==> config.mk <==
export PLATFORM = ihp-sg13g2
export DESIGN_NAME = keypad_scan_debounce
export DESIGN_NICKNAME = d
export VERILOG_FILES = /design/src/rtl/keypad_scan_debounce.sv
export SDC_FILE = /design/constraint.sdc
export NUM_CORES = 1
export LEC_CHECK = 0
export BUFFER_PORTS_ARGS = -buffer_cell sg13g2_buf_2
export CAP_MARGIN = 40
export CORE_MARGIN = 22
export CORE_UTILIZATION = 45
export DETAILED_ROUTE_END_ITERATION = 6
export PLACE_DENSITY_LB_ADDON = 0.2
export SYNTH_ARGS = -nofsm -noshare
export SYNTH_HDL_FRONTEND = slang
export SYNTH_SLANG_ARGS = --single-unit
==> constraint.sdc <==
create_clock -name clk -period 1.67 [get_ports clk]
set_input_delay 0.167 -clock clk [delete_from_list [all_inputs] [get_ports clk]]
set_output_delay 0.167 -clock clk [all_outputs]
set_load 0.005 [all_outputs]
==> src/rtl/keypad_scan_debounce.sv <==
// Row-scanning front end for the 4x3 matrix keypad. Each keypad row is driven
// low in turn and the active-low columns are sampled, which decodes one key per
// frame. The key is debounced over whole frames, and each physical press gives
// one key_valid pulse with its key_code.
module keypad_scan_debounce #(
    parameter int SCAN_DIV       = 50000,
    parameter int DEBOUNCE_SCANS = 4
) (
    input  logic       clk,
    input  logic       rst,
    input  logic [2:0] in_from_keypad,
    output logic [3:0] out_to_keypad,
    output logic       key_valid,
    output logic [3:0] key_code,
    output logic       key_held,
    output logic       multi_key
);

    localparam int DIV_W = (SCAN_DIV > 1) ? $clog2(SCAN_DIV) : 1;
    localparam int CNT_W = $clog2(DEBOUNCE_SCANS + 1);
    localparam logic [DIV_W-1:0] DIV_LAST = DIV_W'(SCAN_DIV - 1);
    localparam logic [CNT_W-1:0] CNT_MAX  = CNT_W'(DEBOUNCE_SCANS);
    localparam logic [CNT_W-1:0] CNT_ONE  = CNT_W'(1);

    typedef enum logic [1:0] {ST_IDLE, ST_CAND, ST_PRESSED, ST_REL} state_t;
    typedef enum logic [1:0] {FR_NONE, FR_SINGLE, FR_MULTI} frame_t;

    // Column synchronizer
    logic [2:0] col_meta, col_sync;

    // Scan and frame accumulation
    logic [DIV_W-1:0] div_cnt;
    logic [1:0]       row_idx;
    logic [1:0]       acc_n;       // keys seen so far this frame, 2 means "more than one"
    logic [3:0]       acc_code;
    logic             frame_done;
    frame_t           frame_res;
    logic [3:0]       frame_code;

    // Current-row decode
    logic [1:0] row_lows;
    logic [1:0] row_col;
    logic [2:0] tot;
    logic [1:0] tot_sat;
    logic [3:0] merged_code;

    // Debounce FSM
    state_t           state, state_n;
    logic [CNT_W-1:0] cnt, cnt_n;
    logic [3:0]       cand, cand_n;
    logic             valid_n, held_n;
    logic [3:0]       code_n;

    // Exactly one row driven low, selected by the row index
    assign out_to_keypad = ~(4'b0001 << row_idx);

    // Two-flop synchronizer on the asynchronous column lines
    always_ff @(posedge clk or posedge rst) begin
        if (rst) begin
            col_meta <= 3'b111;
            col_sync <= 3'b111;
        end else begin
            // NOTE: non-blocking assignments make both flops sample the old values, which builds a real two-stage chain.
            col_meta <= in_from_keypad;
            col_sync <= col_meta;
        end
    end

    // Count the low columns in the current row and merge them with earlier rows of this frame
    always_comb begin
        row_lows = {1'b0, ~col_sync[0]} + {1'b0, ~col_sync[1]} + {1'b0, ~col_sync[2]};
        if (!col_sync[0])      row_col = 2'd0;
        else if (!col_sync[1]) row_col = 2'd1;
        else                   row_col = 2'd2;
        tot         = {1'b0, acc_n} + {1'b0, row_lows};
        tot_sat     = (tot >= 3'd2) ? 2'd2 : tot[1:0];
        merged_code = (acc_n == 2'd0) ? ({2'b00, row_idx} * 4'd3 + {2'b00, row_col}) : acc_code;
    end

    // Row dwell timer, per-row sampling and frame result register
    always_ff @(posedge clk or posedge rst) begin
        if (rst) begin
            div_cnt    <= '0;
            row_idx    <= 2'd0;
            acc_n      <= 2'd0;
            acc_code   <= 4'd0;
            frame_done <= 1'b0;
            frame_res  <= FR_NONE;
            frame_code <= 4'd0;
            multi_key  <= 1'b0;
        end else begin
            frame_done <= 1'b0;
            if (div_cnt == DIV_LAST) begin
                div_cnt <= '0;
                row_idx <= row_idx + 2'd1;
                if (row_idx == 2'd3) begin
                    frame_done <= 1'b1;
                    frame_code <= merged_code;
                    multi_key  <= (tot > 3'd1);
                    if (tot == 3'd0)      frame_res <= FR_NONE;
                    else if (tot == 3'd1) frame_res <= FR_SINGLE;
                    else                  frame_res <= FR_MULTI;
                    acc_n    <= 2'd0;
                    acc_code <= 4'd0;
                end else begin
                    acc_n    <= tot_sat;
                    acc_code <= merged_code;
                end
            end else begin
                div_cnt <= div_cnt + 1'b1;
            end
        end
    end

    // Debounce state and output registers
    always_ff @(posedge clk or posedge rst) begin
        if (rst) begin
            state     <= ST_IDLE;
            cnt       <= '0;
            cand      <= 4'd0;
            key_valid <= 1'b0;
            key_code  <= 4'd0;
            key_held  <= 1'b0;
        end else begin
            state     <= state_n;
            cnt       <= cnt_n;
            cand      <= cand_n;
            key_valid <= valid_n;
            key_code  <= code_n;
            key_held  <= held_n;
        end
    end

    // Debounce next-state: advances once per completed frame
    always_comb begin
        // NOTE: every output gets a default first, so no path leaves a value unassigned and no latch is inferred.
        state_n = state;
        cnt_n   = cnt;
        cand_n  = cand;
        valid_n = 1'b0;
        code_n  = key_code;
        held_n  = key_held;
        if (frame_done) begin
            unique case (state)
                ST_IDLE, ST_CAND: begin
                    if (frame_res == FR_SINGLE) begin
                        state_n = ST_CAND;
                        if (state == ST_CAND && frame_code == cand) begin
                            cnt_n = (cnt == CNT_MAX) ? cnt : cnt + 1'b1;
                        end else begin
                            cand_n = frame_code;
                            cnt_n  = CNT_ONE;
                        end
                        if (cnt_n >= CNT_MAX) begin
                            valid_n = 1'b1;
                            code_n  = cand_n;
                            held_n  = 1'b1;
                            state_n = ST_PRESSED;
                            cnt_n   = '0;
                        end
                    end else begin
                        state_n = ST_IDLE;
                        cnt_n   = '0;
                    end
                end
                ST_PRESSED, ST_REL: begin
                    if (frame_res == FR_NONE) begin
                        state_n = ST_REL;
                        if (state == ST_REL) cnt_n = (cnt == CNT_MAX) ? cnt : cnt + 1'b1;
                        else                 cnt_n = CNT_ONE;
                        if (cnt_n >= CNT_MAX) begin
                            held_n  = 1'b0;
                            state_n = ST_IDLE;
                            cnt_n   = '0;
                        end
                    end else begin
                        state_n = ST_PRESSED;
                        cnt_n   = '0;
                    end
                end
            endcase
        end
    end

endmodule

# Word-level counts from Yosys, hierarchy flattened
# Cells that the tools add are included.
[op_classes]
n_addsub = 7
mul = 1
n_lt_le_gt_ge = 4
n_eq_ne = 13
shift = 1
muxes = 40
n_bitwise = 4
n_reduce_logical = 11
[op_table]
columns = ["op", "n"]
rows = [
  ["$mux 3", 13],
  ["$mux 2", 10],
  ["$add 16x1->16 const B", 1],
  ["$eq 16x16->1 const B", 1],
  ["$mux 16", 1],
  ["$mux 4", 3],
  ["$mux 1", 10],
  ["$ne 2x2->1 const B", 4],
  ["$eq 2x2->1 const B", 3],
  ["$ge 3x3->1 const B", 2],
  ["$logic_not 2->1", 3],
  ["$pmux 3 s2", 1],
  ["$reduce_and 5->1", 1],
  ["$add 4x2->4", 1],
  ["$eq 2x1->1 const B", 2],
  ["$eq 4x4->1", 1],
  ["$mul 2x2->4 const B", 1],
  ["$not 4->4", 1],
  ["$pmux 2 s2", 1],
  ["$reduce_and 4->1", 1],
  ["$reduce_or 2->1", 2],
  ["$shl 1x2->4 const A", 1],
  ["$add 2x2->3", 1],
  ["$add 3x1->3 const B", 1],
  ["other kinds (13)", 15],
]
[totals]
regBits = 53
inputBits = 5
output_inout_bits = 11
word_cells = 97

# Depth between registers and ports, before layout
# Gate-level depths: netlist of run 1.
[logic_depth]
word_depth = 11
mapped_depth = 6
ltp_nobuf = 5

# Worst setup path after synthesis of run 1
# OpenSTA, ideal clock, no wires.
[synth_timing]
path_type = "register -> register"
start = "register state[0]"
end = "register key_code[0]"
setup_time_ns = 0.118
t_arrival_ns = 0.994
required_ns = 1.552
slack_ns = 0.558
path_stages_with_launch = 7
path_buffers = 1
synth_period_minus_slack_ns = 1.112
path_cell_list = "dfrbpq_1 -> nor2b_2 -> nand4_1 -> nor4_2 -> nand3_1 -> buf_4 -> mux2_1"
[synth_via]
elab_chain_cells = 8
word_cells_on_any_way = 11
cone_classes = "1 x order compare; 1 x eq/ne; 5 x mux; 4 x reduce/logical"
[synth_lines]
columns = ["item", "line", "rtl"]
rows = [
  ["start, declared", "48", "state_t state, state_n;"],
  ["start signal, assigned", "125", "state <= state_n;"],
  ["$eq 2x1->1", "144, 148", ""],
  ["$logic_and 1x1->1", "148", "if (state == ST_CAND && frame_code == cand) begin"],
  ["$mux 3", "148", ""],
  ["$mux 3", "146", "if (frame_res == FR_SINGLE) begin"],
  ["$mux 3", "144", "unique case (state)"],
  ["$mux 3", "143", "if (frame_done) begin"],
  ["$ge 3x3->1", "154", "if (cnt_n >= CNT_MAX) begin"],
  ["$reduce_and 4->1 (no line)", "n/a", ""],
  ["end signal, assigned", "129", "key_code <= code_n;"],
  ["end, declared", "14", "output logic [3:0] key_code,"],
]
# Several ways; a longest one is shown, not always the timed one. The select of a mux whose other input is x is not followed.
# A chain may end at the register's enable or synchronous reset.

# Worst setup path in the final report of run 1
[layout_timing]
start = "register state[0]"
end = "register key_code[1]"
# The elaborated chain is that of the path after synthesis.

==> results of run 1 <==
[registers in the layout (all words and copies together) (netlist names), 2 cells and up]
| name | flops |
|---|---|
| div_cnt | 16 |
| acc_code | 4 |
| cand | 4 |
| frame_code | 4 |
| key_code | 4 |
| col_meta | 3 |
| col_sync | 3 |
| acc_n | 2 |
| cnt | 2 |
| row_idx | 2 |
| state | 2 |
[cell type report]
| cell class | instances | share of cell area, % |
|---|---|---|
| clock buffer | 9 | 2.789 |
| sequential | 51 | 53.33 |
| multi-input combinational | 155 | 36.21 |
| inverter | 18 | 2.091 |
| timing repair buffer | 28 | 4.996 |
| clock inverter | 5 | 0.5809 |
[cells in the final DEF (no fill, tap or decap)]
cell type and instances:
dfrbpq_1 51, inv_1 23, nor2_1 20, buf_2 17, o21ai_1 15, mux2_1 15
xnor2_1 14, nand2_1 13, a21oi_1 12, nand3_1 11, buf_1 11, buf_4 9
nand2b_1 8, nor2b_1 8, xor2_1 7, or2_1 7, nand4_1 6, and2_1 4
nor4_2 3, and3_1 2, a221oi_1 2, nor2b_2 1, nor4_1 1, nor3_2 1
and4_1 1, a22oi_1 1, nand2b_2 1, or3_1 1, a21o_1 1
[power breakdown]
| part | total [mW] | switching [mW] | internal [mW] |
|---|---|---|---|
| Sequential | 1.64 | 0.00292 | 1.64 |
| Combinational | 0.0368 | 0.0234 | 0.0134 |
| Clock | 0.465 | 0.257 | 0.208 |
| Total | 2.14 | 0.283 | 1.86 |
[cell families (layout without fill, tap and decap cells)]
family	Yosys count	after routing	synth area share, %
multiplexers	15	15	6.224
flip-flops	51	51	57.14
XOR/XNOR	21	21	6.971
AND/OR/NAND/NOR	88	88	18.80
buffers and inverters	24	60	4.066
AO/OA/AOI/OAI	31	31	6.804
[per-layer routing]
layer,wire length [um],up-vias,GRT usage [%]
Metal5,0,-,0
Metal4,76,0,0
Metal3,2485,20,6.515
Metal2,3214,682,11.12
Metal1,-,881,-
[worst max-delay path: cells and delay by family, from the launching register on]
kind	cells	cell delay (ns)
and+or+nand+nor	4	0.84
muxes	1	0.19
DFF	1	0.23
[final timing paths]
path	start	endpoint	cells after the start
max	state[0]$_DFFE_PP0P_	key_code[1]$_DFFE_PP0P_	5
min	in_from_keypad[1]	col_meta[1]$_DFF_PP1_	2
max reg2reg	state[0]$_DFFE_PP0P_	key_code[1]$_DFFE_PP0P_	5
min reg2reg	col_meta[1]$_DFF_PP1_	col_sync[1]$_DFF_PP1_	0
max in group asynchronous	rst	acc_n[0]$_DFFE_PP0P_	4
min in group asynchronous	rst	div_cnt[2]$_DFF_PP0_	2
[through the flow]
step           hold slack (ns)  utilization [%]  instances  setup WS [ns]  power (mW)
4_1_cts                0.02398            50.38        266         0.2868       2.166
2_1_floorplan           0.1836                -        230         0.4028       1.687
3_5_place_dp            0.1874            48.68        252         0.3109       1.701
5_1_grt                0.01025            50.38        266         0.2024       2.207
6_report               0.03746            50.38        266         0.2971       2.142
3_3_place_gp            0.1849            48.68        252         0.3527       1.700
==> results.tsv, run 1 <==
metric	value	unit
syn2layout_area_growth	7.137	%
cts_tree	done	
fmax	728.4	MHz
r2r_slack	0.30	ns
finalSetupViolCount	0	
coreArea	9299	um^2
synth_ff_type	dfrbpq_1	
clkTransAtPathRegs	0.05	ns
crit_chain	nor2b_2 -> nand4_1 -> nor4_2 -> nand3_1 -> mux2_1	
ctsResizeCount	0	
maxSlewHeadroom	88.58	%
start_util	47.02	%
cp_max_fo	6	
stdcell_area	4685	um^2
htreeDepth	3	
hp-class	in2reg	
synth.top_cell.area_share	57.14	%
holdBufCountCts	0	
antenna_found_initial	0	
ios	16	
multi_input_area	1696	um^2
powerDensity	457.2	nW/um^2
synth_nets	235	
tapCellCount	0	
cpPeakStageDelay	0.32	ns
antenna_left	0	
clock_latency	0.23	ns
fill_cells	524	
critical_path_class	reg2reg	
period_needed	1.373	ns
rsz0062_at_grt	no	
dr.pass1.iters	4	
tightest_slew	0.2864	ns
ys_warn_count	1	
drc	0	
post-cts-setup-buffers	0	
seq_area	2498	um^2
numCtsBuffers	9	
grtUsageTotal	4.262	%
cp.required	1.78	ns
synth_area_leaders	dfrbpq_1 (57%), mux2_1 (6.2%), xnor2_1 (4.6%), nor2_1 (3.3%), o21ai_1 (3.1%)	
hold_violations	0	
rows	25	
drive_gt1_share	12.03	%
synth_area	4373	um^2
leakagePower	308.9	nW
first_global_vias	1630	
vias	1583	
synth_area_per_cell	19.01	um^2
yosys_register_bits	51	
antennaDiodeCount	0	
synth_common_cells	dfrbpq_1 (51), nor2_1 (20), inv_1 (18)	
arrival	1.48	ns
dieArea	20330	um^2
place_area	4527	um^2
via_per_inst	5.951	
grt_pass1_wl	9518	um
synth.distinct_cells	29	
synth_largest_area_cell	dfrbpq_1	
setup_tns	0	ns
fin_crit_sh	82.21	%
vdd_drop_max	2897	uV
maxCapViolations	0	
synthCells	230	
place_congestion	0.4705	
cts.root.buffer_cell	buf_4	
worst_setup_path_start_kind	flop	
run_status	finished, final reports clean	
drt_iter0_drc	79	
cts.sinks	51	
die_w	142.6	um
grt_start_max_net_pins	9	
overflow	0	
hpwlAfterDp	4396	um
routed_wl	5776	um
clock-skew-final	0.005512	ns
yosysMostFrequentCell	dfrbpq_1	
slew_violations	0	
clock_path_buffers	2	
cp-end-kind	flop	
crit_slowest_cell	nand3_1	
drv_fanout	0	
nNetsFinal	268	
port_buffers	15	
wl_per_cell	21.71	um
die_y	142.6	um
yosysSeqAreaShare	57.14	%
(Power assumes the default switching activity.)
==> run 2, diff against run 1 <==
==> constraint.sdc (replaced) <==
create_clock -name clk -period 1.2 [get_ports clk]
set_input_delay 0.12 -clock clk [delete_from_list [all_inputs] [get_ports clk]]
set_output_delay 0.12 -clock clk [all_outputs]
set_load 0.005 [all_outputs]
==> run 2 against run 1 <==
Effect of this change:
- non-clock buffer count increased by 18
- via count increased by 2.2%
- design area increased by 3.8%
- count of clock-buffer cells in the layout unchanged
- die area unchanged
- total power increased by 40%
- first-iteration DRC count increased by 27%
- core utilization increased by 1.9 points
- setup slack got worse by 0.20 ns
- combinational power increased by 60%
- largest power group unchanged
==> results.tsv, run 2 (synthesis results as in run 1) <==
metric	value	unit
run_status	finished, final reports clean	
slew_violations	0	
clkTransAtPathRegs	0.05	ns
vias	1618	
fill_cells	527	
tightest_slew	0.2277	ns
clock_latency	0.23	ns
drv_fanout	0	
cp-end-kind	flop	
hold_violations	0	
wl_metal2	3150	um
final_cell_mix	dfrbpq_1 (51), buf_1 (23), inv_1 (22)	
finalSetupViolCount	0	
timing.hold.ws	0.1598	ns
hpwlAfterDp	4399	um
clock_path_buffers	2	
nNetsFinal	286	
die_w	142.6	um
leakagePower	297.3	nW
dr_wl_metal3	2692	um
largest_reg_flops	16	
maxCapViolations	0	
clock-skew-final	0.003032	ns
powerDensity	615.2	nW/um^2
syn2layout_area_growth	11.16	%
cts_tree	done	
place_congestion	0.4680	
hp-class	in2async	
cp.required	1.31	ns
cts.sinks	51	
maxSlewHeadroom	90.92	%
die_y	142.6	um
antennaDiodeCount	0	
coreArea	9299	um^2
rows	25	
tapCellCount	0	
wl_per_cell	20.63	um
critical_path_class	reg2reg	
dieArea	20330	um^2
htreeDepth	3	
dr.pass1.iters	4	
routed_wl	5858	um
final_common_cell	dfrbpq_1	
antenna_found_initial	0	
worst_setup_path_start_kind	flop	
cts.root.buffer_cell	buf_4	
period_needed	1.104	ns
grt_start_max_net_pins	9	
wl_metal4	14	um
ios	16	
drt_iter0_drc	100	
arrival	1.22	ns
vdd_drop_max	6792	uV
numCtsBuffers	9	
overflow	0	
drive_gt1_share	14.08	%
setup_tns	0	ns
via_per_inst	5.697	
antenna_left	0	
first_global_vias	1659	
grtUsageTotal	4.267	%
drc	0	
rsz0062_at_grt	no	
cp_max_fo	6	
start_util	47.02	%
top_register	div_cnt	
port_buffers	15	
fin_crit_sh	91.99	%
fmax	905.8	MHz
grt_pass1_wl	9547	um
-- run 2: changes by cell type in the layout (fill, tap and decap cells not counted) --
cell,before,now
buf_1,11,23
buf_2,17,20
dlygate4sd3_1,0,3
nand2_1,13,11
nand2_2,0,2
and3_1,2,1
and3_2,0,1
inv_1,23,22
inv_2,0,1
nor2_1,20,19
nor2_2,0,1
-- run 2: worst paths after layout --
path / startpoint / end / slack (ns) / depth (start not counted)
worst min-delay path: rst / div_cnt[13]$_DFF_PP0_ / 0.16 / 2
worst min register to register: col_meta[1]$_DFF_PP1_ / col_sync[1]$_DFF_PP1_ / 0.20 / 0
worst max register to register: frame_res[0]$_DFFE_PP0P_ / key_code[2]$_DFFE_PP0P_ / 0.1 / 5
min in group clk: col_meta[1]$_DFF_PP1_ / col_sync[1]$_DFF_PP1_ / 0.20 / 0
max in group asynchronous: rst / key_code[3]$_DFFE_PP0P_ / 0.68 / 4
worst max-delay path: frame_res[0]$_DFFE_PP0P_ / key_code[2]$_DFFE_PP0P_ / 0.1 / 5
-- run 2: cell type report --
class / count / area [um^2] / area share [%]
flip-flops and latches: 51 / 2498 / 51.40
clock buffers: 9 / 130.6 / 2.688
multi-input cells: 155 / 1707 / 35.13
repair buffers: 46 / 397.4 / 8.175
clock inverters: 5 / 27.22 / 0.5599
inverters: 18 / 99.79 / 2.053
-- run 2: what timing repair did --
item                                    4_1_cts  5_1_grt
endpoints found under the setup margin        0       12
hold buffers                                  3        0
resized for setup                             0        5
setup buffers                                 0        0
endpoints found under the hold margin         3        0
-- run 2: per-layer routing --
layer	vias to the layer above	track usage (%)	share of wire, %
Metal5	-	0	0
Metal1	913	-	-
Metal4	0	0	0.24
Metal2	699	10.58	54
Metal3	6	6.939	46
-- run 2: worst max-delay path: stages (launching register included) --
cell      delay, ns
dfrbpq_1       0.22
nor2b_1        0.17
nor2b_1        0.20
nand3_1        0.11
buf_1          0.15
mux2_1         0.15
-- run 2: per-stage QoR --
stage	power (mW)	util (%)	std cells	instance area (um^2)	worst slack, ns
floorplan	2.346	-	230	4375	0.08821
global placement	2.368	49.91	267	4641	0.07546
detailed placement	2.369	49.91	267	4641	0.03788
CTS	3.019	52.14	284	4848	0.01876
global route	3.081	52.27	284	4861	0.0002676
finish	2.990	52.27	284	4861	0.09606
-- run 2: where the power goes --
group          switching (mW)  internal [mW]
logic                  0.0342         0.0246
registers             0.00434           2.28
clock network           0.359          0.289
==> run 3, diff against run 2 <==
--- a/config.mk
+++ b/config.mk
@@ -5,11 +5,11 @@
 export SDC_FILE = /design/constraint.sdc
 export NUM_CORES = 1
 export LEC_CHECK = 0
-export BUFFER_PORTS_ARGS = -buffer_cell sg13g2_buf_2
 export CAP_MARGIN = 40
 export CORE_MARGIN = 22
 export CORE_UTILIZATION = 45
 export DETAILED_ROUTE_END_ITERATION = 6
+export DONT_BUFFER_PORTS = 1
 export PLACE_DENSITY_LB_ADDON = 0.2
 export SYNTH_ARGS = -nofsm -noshare
 export SYNTH_HDL_FRONTEND = slang
==> run 3 against run 2 <==
Effect of this change:
- die area did not move
- maximum frequency fell by 4.4%
- sequential share of layout area rose by 1.3 points
- critical path depth rose by 1
- critical endpoint is now row_idx[1]$_DFFE_PP0P_
- largest power group unchanged
==> results.tsv, run 3 (synthesis results as in run 1) <==
metric	value	unit
run_status	finished, final reports clean	
dieArea	20330	um^2
p_int	2.589	mW
antenna_left	0	
via_per_inst	5.941	
cp.required	1.31	ns
powerDensity	628.7	nW/um^2
routed_wl	6135	um
clkTransAtPathRegs	0.05	ns
cts_tree	done	
setup_tns	0	ns
largest_reg_flops	16	
numCtsBuffers	9	
cp-end-kind	flop	
overflow	0	
drv_fanout	0	
cp_max_fo	5	
grt_pass1_wl	9914	um
clock-skew-final	0.007033	ns
nNetsFinal	272	
r2r_slack	0.05	ns
finalSetupViolCount	0	
syn2layout_area_growth	8.506	%
timing.hold.ws	0.07524	ns
cpPeakStageDelay	0.21	ns
period_needed	1.154	ns
p_clk_share	21.6	%
timing.final.ws_setup	0.04585	ns
dr.pass1.iters	4	
clock_latency	0.23	ns
switchingPower	0.3942	mW
die_y	142.6	um
final_util	51.02	%
grtUsageTotal	4.440	%
cts.sinks	51	
tightest_slew	0.2177	ns
worst_setup_path_start_kind	flop	
use_metal3	6.868	%
fin_cells	270	
use_metal2	11.47	%
grt_start_max_net_pins	9	
final_common_cell	dfrbpq_1	
busiest_layer	Metal2	
hpwlAfterDp	4544	um
hold_violations	0	
leakagePower	303.3	nW
start_util	47.02	%
drc	0	
use_metal4	0	%
place_congestion	0.4710	
p_sw_share	13.21	%
drive_gt1_share	10.37	%
crit_chain	or2_1 -> nor4_2 -> and3_2 -> buf_1 -> nand2_1 -> xnor2_1	
slew_violations	0	
vias	1604	
pre_cts_slack	0.02468	ns
critical_path_class	reg2reg	
stdcell_area	4745	um^2
place_area	4498	um^2
vdd_drop_max	7870	uV
finalPower	2.983	mW
cts.root.buffer_cell	buf_4	
clock_path_buffers	2	
antenna_found_initial	0	
tapCellCount	0	
combPwrFrac	1.8	%
fin_crit_sh	96.18	%
fmax	866.4	MHz
port_buffers	0	
r2r-start	div_cnt[5]$_DFF_PP0_	
htreeDepth	3	
ios	16	
crit_slowest_cell	and3_2	
final_cell_mix	dfrbpq_1 (50), inv_1 (22), buf_1 (22)	
reg2reg_depth	6	
first_global_vias	1685	
drt_iter0_drc	57	
antennaDiodeCount	0	
rows	25	
die_w	142.6	um
top_register	div_cnt	
arrival	1.26	ns
power_frac_seq	76.5	%
reg2reg_to	row_idx[1]$_DFFE_PP0P_	
maxSlewHeadroom	91.32	%
coreArea	9299	um^2
hp-class	in2async	
dp_cells	251	
wl_per_cell	22.72	um
maxCapViolations	0	
-- run 3: cell count changes in the layout (fill, tap and decap cells not counted) --
cell and delta:
nor4_1 -1, buf_2 -13, nand2_1 +1, nand2_2 -1, buf_1 -1, dfrbpq_2 +1, dfrbpq_1 -1, nor4_2 +1
-- run 3: cell type report --
| cell class | count | area (um^2) |
|---|---|---|
| clock buffer | 9 | 130.6 |
| clock inverter | 5 | 27.22 |
| fill | 531 | 4554 |
| inverter | 18 | 99.79 |
| multi-input combinational | 155 | 1715 |
| sequential | 51 | 2500 |
| timing repair buffer | 32 | 272.2 |
-- run 3: how the worst max path moves through the flow --
stage,from,end,cells after the start
after global placement,div_cnt[9]$_DFF_PP0_,acc_code[1]$_DFFE_PP0P_,6
final,div_cnt[5]$_DFF_PP0_,row_idx[1]$_DFFE_PP0P_,6
after global routing,frame_res[0]$_DFFE_PP0P_,key_code[1]$_DFFE_PP0P_,5
after detailed placement,div_cnt[9]$_DFF_PP0_,acc_code[1]$_DFFE_PP0P_,6
after floorplan,state[0]$_DFFE_PP0P_,key_code[0]$_DFFE_PP0P_,6
after CTS,div_cnt[9]$_DFF_PP0_,acc_code[1]$_DFFE_PP0P_,6
-- run 3: timing repair --
action,CTS,global route
hold buffers,3,0
setup buffers,0,2
setup endpoints to repair,0,19
gates resized for setup,0,8
endpoints found under the hold margin,3,0
-- run 3: critical path, delay by kind of cell, from the launching register on --
| kind | cells | cell delay [ns] |
|---|---|---|
| and+or+nand+nor | 4 | 0.60 |
| DFF | 1 | 0.20 |
| buffers and inverters | 1 | 0.14 |
| xor gates and xnor gates | 1 | 0.09 |
-- run 3: routing by layer --
metal | vias up | routed length (um)
Metal5 | - | 0
Metal1 | 889 | -
Metal2 | 692 | 3327
Metal4 | 0 | 122
Metal3 | 23 | 2685
-- run 3: power groups by stage --
stage / combinational (mW) / clock, mW / sequential, mW
floorplan: 0.0332 / 0 / 2.31
global placement: 0.0499 / 0 / 2.31
detailed placement: 0.0498 / 0 / 2.31
CTS: 0.0560 / 0.677 / 2.28
global route: 0.0605 / 0.729 / 2.28
finish: 0.0542 / 0.646 / 2.28
